### src/rtl/seven_seg_pkg.sv
// Shared constants and state encoding for the seven-segment scanner and its decoder.
package seven_seg_pkg;

    localparam logic [7:0] SEG_BLANK   = 8'h00;  // active-high decoder output, all segments off
    localparam logic [7:0] CATHODE_OFF = 8'hFF;  // active-low pins, all segments off

    typedef enum logic {
        OFF,
        RUN
    } scan_state_t;

endpackage

### src/rtl/seven_segment_decoder.sv
// BCD to seven-segment decoder, active-high, bit 7 always 0, bits 6..0 = g..a.
module seven_segment_decoder
    import seven_seg_pkg::*;
(
    input  logic [3:0] digit_i,
    output logic [7:0] seg_o
);

    // NOTE: assigning a default before the case keeps this purely combinational (no latch).
    always_comb begin
        seg_o = SEG_BLANK;
        case (digit_i)
            4'd0:    seg_o = 8'h3F;
            4'd1:    seg_o = 8'h06;
            4'd2:    seg_o = 8'h5B;
            4'd3:    seg_o = 8'h4F;
            4'd4:    seg_o = 8'h66;
            4'd5:    seg_o = 8'h6D;
            4'd6:    seg_o = 8'h7D;
            4'd7:    seg_o = 8'h07;
            4'd8:    seg_o = 8'h7F;
            4'd9:    seg_o = 8'h6F;
            default: seg_o = SEG_BLANK;
        endcase
    end

endmodule

### src/rtl/seven_segment_scanner.sv
// Time-multiplexed common-anode display driver: per-frame snapshot, per-slot blanking,
// optional leading-zero suppression, registered active-low ANODE/CATHODE pins.
module seven_segment_scanner
    import seven_seg_pkg::*;
#(
    parameter int NUM_DIGITS   = 4,
    parameter int REFRESH_DIV  = 100000,
    parameter int BLANK_CYCLES = 1000
) (
    input  logic                    clk,
    input  logic                    rst_n,
    input  logic                    enable_i,
    input  logic [4*NUM_DIGITS-1:0] digits_i,
    input  logic [NUM_DIGITS-1:0]   dp_i,
    input  logic                    blank_leading_i,
    output logic [NUM_DIGITS-1:0]   anode_o,
    output logic [7:0]              cathode_o,
    output logic                    frame_o
);

    localparam int CNT_W = (REFRESH_DIV > 1) ? $clog2(REFRESH_DIV) : 1;
    localparam int IDX_W = (NUM_DIGITS > 1) ? $clog2(NUM_DIGITS) : 1;
    localparam logic [CNT_W-1:0] CNT_LAST = CNT_W'(REFRESH_DIV - 1);
    localparam logic [IDX_W-1:0] IDX_LAST = IDX_W'(NUM_DIGITS - 1);

    scan_state_t             state_q, state_d;
    logic [CNT_W-1:0]        cnt_q, cnt_d;
    logic [IDX_W-1:0]        idx_q, idx_d;
    logic [4*NUM_DIGITS-1:0] snap_digits_q, snap_digits_d;
    logic [NUM_DIGITS-1:0]   snap_dp_q, snap_dp_d;
    logic [NUM_DIGITS-1:0]   anode_q, anode_d;
    logic [7:0]              cathode_q, cathode_d;
    logic                    frame_q, frame_d;

    logic                    load_snap;
    logic [NUM_DIGITS-1:0]   suppress;
    logic [3:0]              sel_nibble;
    logic                    sel_dp;
    logic                    sel_suppress;
    logic                    in_blank;
    logic [7:0]              dec_seg;

    // Sequencer: slot counter, slot index and snapshot reload at each frame start.
    always_comb begin
        state_d       = state_q;
        cnt_d         = cnt_q;
        idx_d         = idx_q;
        snap_digits_d = snap_digits_q;
        snap_dp_d     = snap_dp_q;
        load_snap     = 1'b0;

        unique case (state_q)
            OFF: begin
                if (enable_i) begin
                    state_d   = RUN;
                    cnt_d     = '0;
                    idx_d     = '0;
                    load_snap = 1'b1;
                end
            end
            RUN: begin
                if (!enable_i) begin
                    state_d = OFF;
                    cnt_d   = '0;
                    idx_d   = '0;
                end else if (cnt_q == CNT_LAST) begin
                    cnt_d = '0;
                    if (idx_q == IDX_LAST) begin
                        idx_d     = '0;
                        load_snap = 1'b1;
                    end else begin
                        idx_d = idx_q + 1'b1;
                    end
                end else begin
                    cnt_d = cnt_q + 1'b1;
                end
            end
            default: state_d = OFF;
        endcase

        if (load_snap) begin
            snap_digits_d = digits_i;
            snap_dp_d     = dp_i;
        end
        frame_d = load_snap;
    end

    // A slot stays dark only while it and every more-significant slot hold zero with no DP,
    // so a lit decimal point keeps the zeros to its right visible.
    always_comb begin
        logic tail_zero;
        tail_zero = 1'b1;
        suppress  = '0;
        for (int s = NUM_DIGITS - 1; s >= 0; s--) begin
            tail_zero   = tail_zero && (snap_digits_d[4*s +: 4] == 4'd0) && !snap_dp_d[s];
            suppress[s] = blank_leading_i && tail_zero;
        end
        suppress[0] = 1'b0;
    end

    always_comb begin
        sel_nibble   = 4'd0;
        sel_dp       = 1'b0;
        sel_suppress = 1'b0;
        for (int s = 0; s < NUM_DIGITS; s++) begin
            if (idx_d == IDX_W'(s)) begin
                sel_nibble   = snap_digits_d[4*s +: 4];
                sel_dp       = snap_dp_d[s];
                sel_suppress = suppress[s];
            end
        end
    end

    seven_segment_decoder u_decoder (
        .digit_i (sel_nibble),
        .seg_o   (dec_seg)
    );

    // Outputs are derived from the post-edge state so pins and counters stay aligned.
    always_comb begin
        in_blank  = int'(cnt_d) < BLANK_CYCLES;
        anode_d   = '1;
        cathode_d = CATHODE_OFF;
        if (state_d == RUN) begin
            cathode_d = ~({sel_dp, 7'b0} | (dec_seg & 8'h7F));
            if (!in_blank && !sel_suppress) begin
                anode_d = ~(NUM_DIGITS'(1) << idx_d);
            end
        end
    end

    // NOTE: sequential state uses non-blocking assignments so every register samples pre-edge values.
    always_ff @(posedge clk or negedge rst_n) begin
        if (!rst_n) begin
            state_q       <= OFF;
            cnt_q         <= '0;
            idx_q         <= '0;
            snap_digits_q <= '0;
            snap_dp_q     <= '0;
            anode_q       <= '1;
            cathode_q     <= CATHODE_OFF;
            frame_q       <= 1'b0;
        end else begin
            state_q       <= state_d;
            cnt_q         <= cnt_d;
            idx_q         <= idx_d;
            snap_digits_q <= snap_digits_d;
            snap_dp_q     <= snap_dp_d;
            anode_q       <= anode_d;
            cathode_q     <= cathode_d;
            frame_q       <= frame_d;
        end
    end

    assign anode_o   = anode_q;
    assign cathode_o = cathode_q;
    assign frame_o   = frame_q;

endmodule

### config.mk
export PLATFORM = asap7
export DESIGN_NAME = seven_segment_scanner
export DESIGN_NICKNAME = d
export VERILOG_FILES = /design/src/rtl/seven_seg_pkg.sv /design/src/rtl/seven_segment_decoder.sv /design/src/rtl/seven_segment_scanner.sv
export SDC_FILE = /design/constraint.sdc
export NUM_CORES = 1
export LEC_CHECK = 0
export BUFFER_PORTS_ARGS = -buffer_cell BUFx2_ASAP7_75t_R
export CAP_MARGIN = 40
export CORE_MARGIN = 1.2
export CORE_UTILIZATION = 60
export CORNER = TC
export DETAILED_ROUTE_END_ITERATION = 12
export PLACE_DENSITY = 0.89
export SKIP_CTS_REPAIR_TIMING = 1
export SLEW_MARGIN = 25
export SYNTH_ARGS = -nofsm -noshare
export SYNTH_HDL_FRONTEND = slang
export SYNTH_SLANG_ARGS = --single-unit
### constraint.sdc
# times in ps, capacitances in fF
create_clock -name clk -period 876 [get_ports clk]
set_input_delay 43.8 -clock clk [delete_from_list [all_inputs] [get_ports clk]]
set_output_delay 43.8 -clock clk [all_outputs]
set_load 0.5 [all_outputs]
==> summary.md, run 1 <==
| Metric | Value |
|---|---|
| Status | finished clean |
| Max Fclk | between 1500 and 2000 MHz |
| Die area | between 100 and 150 um2 |
| DP Worst Slack | 279 ps |
| DP Area | approximately 53 um2 |
| Initial cell density of the core | between 60% and 70% |
| Gpl congestion | around 0.56 |
| Post-synthesis register bit count | between 50 and 60 |
| Adder-cell share of the synthesized area | 0% |
| Post-synthesis cell count | 360 |
| Worst slew pin tran | roughly 170 ps |
| Final instance area | about 54 um2 |
| First-pass GRT wire length | between 1 and 1.5 mm |
| Simple-Gate Fraction of Synth Area | a little under a quarter |
| Pwr dens | about 2500 mW/mm2 |
| Area leader, netlist | DFFASRHQNx1 |
| N_diodes | 0 |
| Die Span Y | approximately 11 um |
| Fillcell total | 401 |
| Final wirelength | a little under 900 um |
| Final core utilization | between 60% and 70% |
| DR iter-0 viols | just over 80 |
| FF-to-FF Start | cnt_q[0] |
| Crit path max fanout | 20 |
| Largest family of logic cells by synthesized area | compound AO/OA/AOI/OAI gates |
| Arr. time, crit path | about 660 ps |
| Largest net degree at the start of global routing | 54 |
| Max Buffers Root-to-Sink | 2 |
| Nets@finish | about 450 |
| Worst hold-check path type | in -> reg |
| Finish-stage setup viols | 0 |
| Hold path startpoint | dp_i[3] |
| DR WL/cell | between 1.5 and 2 um |
| Max IR drop VDD | around 0.75 mV |
| Prevailing post-synth register cell | DFFASRHQNx1 |
| Critical Path RT | between 900 and 1000 ps |
| Remaining antenna violation count | 0 |
| GR Overflow Total | 0 |
| Synth top area cells | DFFASRHQNx1, AO21x1, INVx1 |
| Final critical-path share of the clock period | around 70% |
| Worst setup startpoint | cnt_q[0] |
| Area delta synth->final | 9.85% |
| Port Buffers | 36 |
| Htree depth | 2 |
| Type of element launching the critical path | register |
| Vias in the first global route | around 3,200 |
| Yosys warns | 1 |
| Kind of critical path | reg -> reg |
| Layout Skew | 6.00 ps |
| Number of clock sinks | 53 |
| FF/Latch Area | between 20 and 25 um2 |
| Leak pwr | 35.9 nW |
| Via-to-Cell Ratio | slightly above 7 |
| Vias | approximately 3,500 |
| IO Count | 37 |
| Most frequent cells in the layout | INVx1, DFFASRHQNx1, TIEHIx1 |
| Synthesized cell area | about 49 um2 |
| CTS tree | built |
| Final TNS setup | 0 ps |
| Share of layout cells above drive strength 1 | 20.9% |
| Register area share after synthesis | roughly two fifths |
| Final Hold Viols | 0 |
| Complex-gate fraction of the synthesized area | a little under a quarter |
| XOR/XNOR Fraction of Synth Area | less than 1% |
| Max-cap check violation count | 0 |
| GRT Total Usage | under 10% |
| Root Buffer | BUFx2 |
| Num CTS Buffers | 5 |
| Yosys top cell area share | just over 40% |
| Unique cell type count in the Yosys netlist | 38 |
| Crit. End Element | register |
| FFs w/ async S/R, synth | 100% |
| CTS clk-pin slew, worst paths | 44 ps |
| Fin crit period | roughly 610 ps |
| Skew-Pair Late Insertion Delay | slightly below 60 ps |
| Core Area | ~77 um2 |
| Final Max Tran Viols | 0 |
| Row Count | 32 |
| Most common cell after layout, fill and taps aside | INVx1 |
| Mean Syn Cell Area | ~0.14 um2 |
| Multi-input gate area | about 23 um2 |
| Final HPWL DP | between 600 and 700 um |
| Pre-antenna DRT Iters | 4 |
| Final worst slack | 265 ps |
| RSZ-0062 raised after global routing | no |
| Die width | between 10 and 15 um |
| Residual DRC count | 0 |
| Slew headroom | 48.3% |
-- through the flow --
stage / total power, mW / hold WS, ps / std cells
after floorplan: 0.0934 / 17.1 / 412
after global placement: 0.0976 / 65.1 / 479
after detailed placement: 0.0982 / 65.2 / 479
after CTS: 0.136 / -4.01 / 487
after global routing: 0.141 / 0.303 / 489
final: 0.136 / 3.20 / 489
-- area by class of cell --
class	count	share of cell area, %
flip-flops and latches	53	37.2
multi-input cells	214	43.2
tie cells	53	4.29
well taps	64	3.46
inverters	58	4.78
repair buffers	39	5.29
clock buffers	8	1.70
-- state kept, by name, summed over array words and instances, names as in the netlist --
| name | flops |
|---|---|
| anode_o | 4 |
| cathode_o | 8 |
| cnt_q | 17 |
| frame_o | 1 |
| idx_q | 2 |
| snap_digits_q | 16 |
| snap_dp_q | 4 |
| state_q | 1 |
-- synthesized netlist by cell type (8+ instances only) --
cell	count
BUFx2	25
DFFASRHQNx1	53
AND3x1	26
OR4x1	17
NAND2x1	19
OR3x1	8
OA21x2	11
AO21x1	33
OAI21x1	10
INVx1	57
AOI21x1	9
-- logic make-up (layout without fill, tap and decap cells) --
group,Yosys count,after routing
compound gates,97,97
buf+inv,92,105
flops,53,53
xor+xnor,3,3
other cells,1,53
simple gates,114,114
-- worst max-delay path, stage by stage (launching register included) --
cell	delay, ps
DFFASRHQNx1	94
OR5x1	76
OR5x1	78
OR4x1	93
AND2x4	52
INVx4	26
AO21x1	35
AOI221x1	38
NAND2x1	44
AND3x1	32
OR4x1	16
-- where the power goes --
group	internal (mW)	leakage (nW)	switching [mW]
Clock	0.0182	1.13	0.0215
Sequential	0.0599	8.98	0.00394
Combinational	0.0143	25.8	0.0185
Total	0.0924	35.9	0.0439
-- routing by layer --
metal  vias up  global-route usage (%)  wire, um
M1        1313                       -         -
M2        1876                    19.8       303
M3         269                    16.2       431
M4          22                    2.12       115
M5           0                    2.01        21
M6           0                       0         0
M7           -                       0         0
-- final timing paths --
kind / endpoint / slack (ps) / depth (start not counted)
max: cathode_o[6] / 265 / 10
min: snap_dp_q[3] / 3 / 3
max reg2reg: cathode_o[6] / 265 / 10
min reg2reg: snap_digits_q[13] / 63 / 1
max in group asynchronous: anode_o[2] / 774 / 2
min in group asynchronous: snap_digits_q[0] / 21 / 2
Power figures use the tool's default switching activity.
==> inputs of run 2 (changes only) <==
Clock period 876 ps to 640 ps, I/O delays scaled along.
==> run 2 against run 1 <==
Clock power increased by 15%. Non-clock buffer count rose by 19. Worst hold slack got worse by 0.30 ps. Combinational power is 46% higher. Largest power group unchanged.
==> summary.md, run 2 (synthesis results as in run 1) <==
| Metric | Value |
|---|---|
| DR iter-0 viols | around 150 |
| CTS clk-pin slew, worst paths | about 45 ps |
| Max IR drop VDD | 0.928 mV |
| DP Worst Slack | about 110 ps |
| Hold path startpoint | digits_i[2] |
| Switching power total | approximately 0.062 mW |
| Fin crit period | 543 ps |
| Die area | between 100 and 150 um2 |
| Most frequent cells in the layout | BUFx2, INVx1, DFFASRHQNx1, TIEHIx1, AO21x1 |
| Die Span Y | 11.4 um |
| Max Fclk | 1840 MHz |
| M2 wire length | between 300 and 400 um |
| R2R Path End | cathode_o[5] |
| Flop pwr share | between 40% and 50% |
| Crit. End Element | register |
| Initial cell density of the core | 63.4% |
| Port Buffers | 36 |
| Top reg by flops | cnt_q |
| Final worst slack | around 97 ps |
| Core Area | around 77 um2 |
| Leak pwr | about 37 nW |
| Largest net degree at the start of global routing | between 50 and 60 |
| Htree depth | 2 |
| First-pass GRT wire length | ~1.4 mm |
| Area delta synth->final | 12.7% |
| Crit path max fanout | 20 |
| Nets@finish | roughly 470 |
| Routed length on M3 | between 400 and 500 um |
| Num CTS Buffers | 5 |
| Via-to-Cell Ratio | around 7.1 |
| Gpl congestion | around 0.55 |
| Worst slew pin tran | approximately 150 ps |
| Final Power | approximately 0.18 mW |
| Final Hold Viols | 0 |
| Clock share of power | roughly a quarter |
| Slew headroom | 52.8% |
| Root Buffer | BUFx2 |
| Final instance area | 55.4 um2 |
| Placed cells | 480 |
| Final HPWL DP | 666 um |
| Vias in the first global route | 3,129 |
| Row Count | 32 |
| Final TNS setup | 0 ps |
| Worst setup startpoint | cnt_q[0] |
| DP Area | 53.0 um2 |
| Most common cell after layout, fill and taps aside | BUFx2 |
| Final Max Tran Viols | 0 |
| Comb pwr share | 26.4% |
| FF-to-FF Start | cnt_q[0] |
| Max Buffers Root-to-Sink | 2 |
| Vias | about 3,600 |
| Critical Path RT | just under 700 ps |
| CTS tree | built |
| GRT Total Usage | 8.21% |
| Hold depth | 3 |
| RSZ-0062 raised after global routing | no |
| Pint | between 0.1 and 0.15 mW |
| Pre-antenna DRT Iters | 2 |
| Fillcell total | 401 |
| Final core utilization | 71.5% |
| Status | finished clean |
| Remaining antenna violation count | 0 |
| Finish-stage setup viols | 0 |
| Final critical-path share of the clock period | ~85% |
| N_diodes | 0 |
| Sw frac | 34.4% |
| Final wirelength | around 930 um |
| Non-filler instance count after layout | 508 |
| Number of clock sinks | between 50 and 60 |
| Pwr dens | 3270 mW/mm2 |
| Max reg flops | 17 |
| GR Overflow Total | 0 |
| Worst R2R Path Depth | 10 |
| Layout Skew | between 9 and 10 ps |
| Kind of critical path | reg -> reg |
| Type of element launching the critical path | register |
| Wire length on M4 | approximately 120 um |
| DR WL/cell | 1.82 um |
| Residual DRC count | 0 |
| Worst hold slack | 2.91 ps |
| IO Count | 37 |
| Arr. time, crit path | roughly 590 ps |
| Die width | between 10 and 15 um |
| Skew-Pair Late Insertion Delay | between 60 and 70 ps |
| R2r setup slk | roughly 97 ps |
| Share of layout cells above drive strength 1 | 24.3% |
| Max-cap check violation count | 0 |
| Worst hold-check path type | in -> reg |
| Worst Hold Endpoint | snap_digits_q[2] |
==> run 2: changes by cell type in the layout (fill, tap and decap cells not counted), sizes merged <==
cell  delta
INV      +1
BUF     +18
==> run 2: power groups by stage <==
stage	clock [mW]	sequential (mW)	combinational, mW
final	0.0458	0.0875	0.0478
after global routing	0.0485	0.0879	0.0504
after CTS	0.0462	0.0875	0.0446
after detailed placement	0	0.0902	0.0445
after global placement	0	0.0900	0.0437
after floorplan	0	0.0890	0.0388
==> run 2: per-layer routing <==
| layer | track usage [%] | part of all wire [%] | vias to the layer above |
|---|---|---|---|
| M7 | 0 | 0 | - |
| M6 | 0 | 0 | 0 |
| M5 | 2.53 | 2.8 | 0 |
| M4 | 2.42 | 13 | 23 |
| M3 | 15.4 | 48 | 286 |
| M2 | 19.9 | 36 | 1946 |
| M1 | - | - | 1351 |
==> run 2: how the worst max path moves through the flow <==
| stage | slack, ps | to |
|---|---|---|
| 5_1_grt | 79 | cathode_o[5] |
| 3_5_place_dp | 112 | cathode_o[5] |
| 4_1_cts | 107 | cathode_o[6] |
| 2_1_floorplan | 131 | cathode_o[5] |
| 3_3_place_gp | 121 | cathode_o[5] |
| 6_report | 97 | cathode_o[5] |
==> run 2: worst max-delay path: stages, from the launching register on <==
cell         delay, ps
DFFASRHQNx1         94
OR5x1               75
OR5x1               79
OR4x1               50
AND2x4              31
INVx4               27
AO21x1              36
AOI221x1            40
NAND2x1             44
OR3x1               25
AO221x1             24
==> run 2: layout make-up <==
cell class                      instances  area, um2  share of cell area [%]
Multi-Input combinational cell        214       23.3                    42.1
Sequential cell                        53       20.1                    36.3
Timing Repair Buffer                   58       4.51                    8.13
Inverter                               58       2.58                    4.66
Tie cell                               53       2.32                    4.19
Tap cell                               64       1.87                    3.37
Clock buffer                            7      0.612                    1.11
Clock inverter                          1     0.0729                   0.132
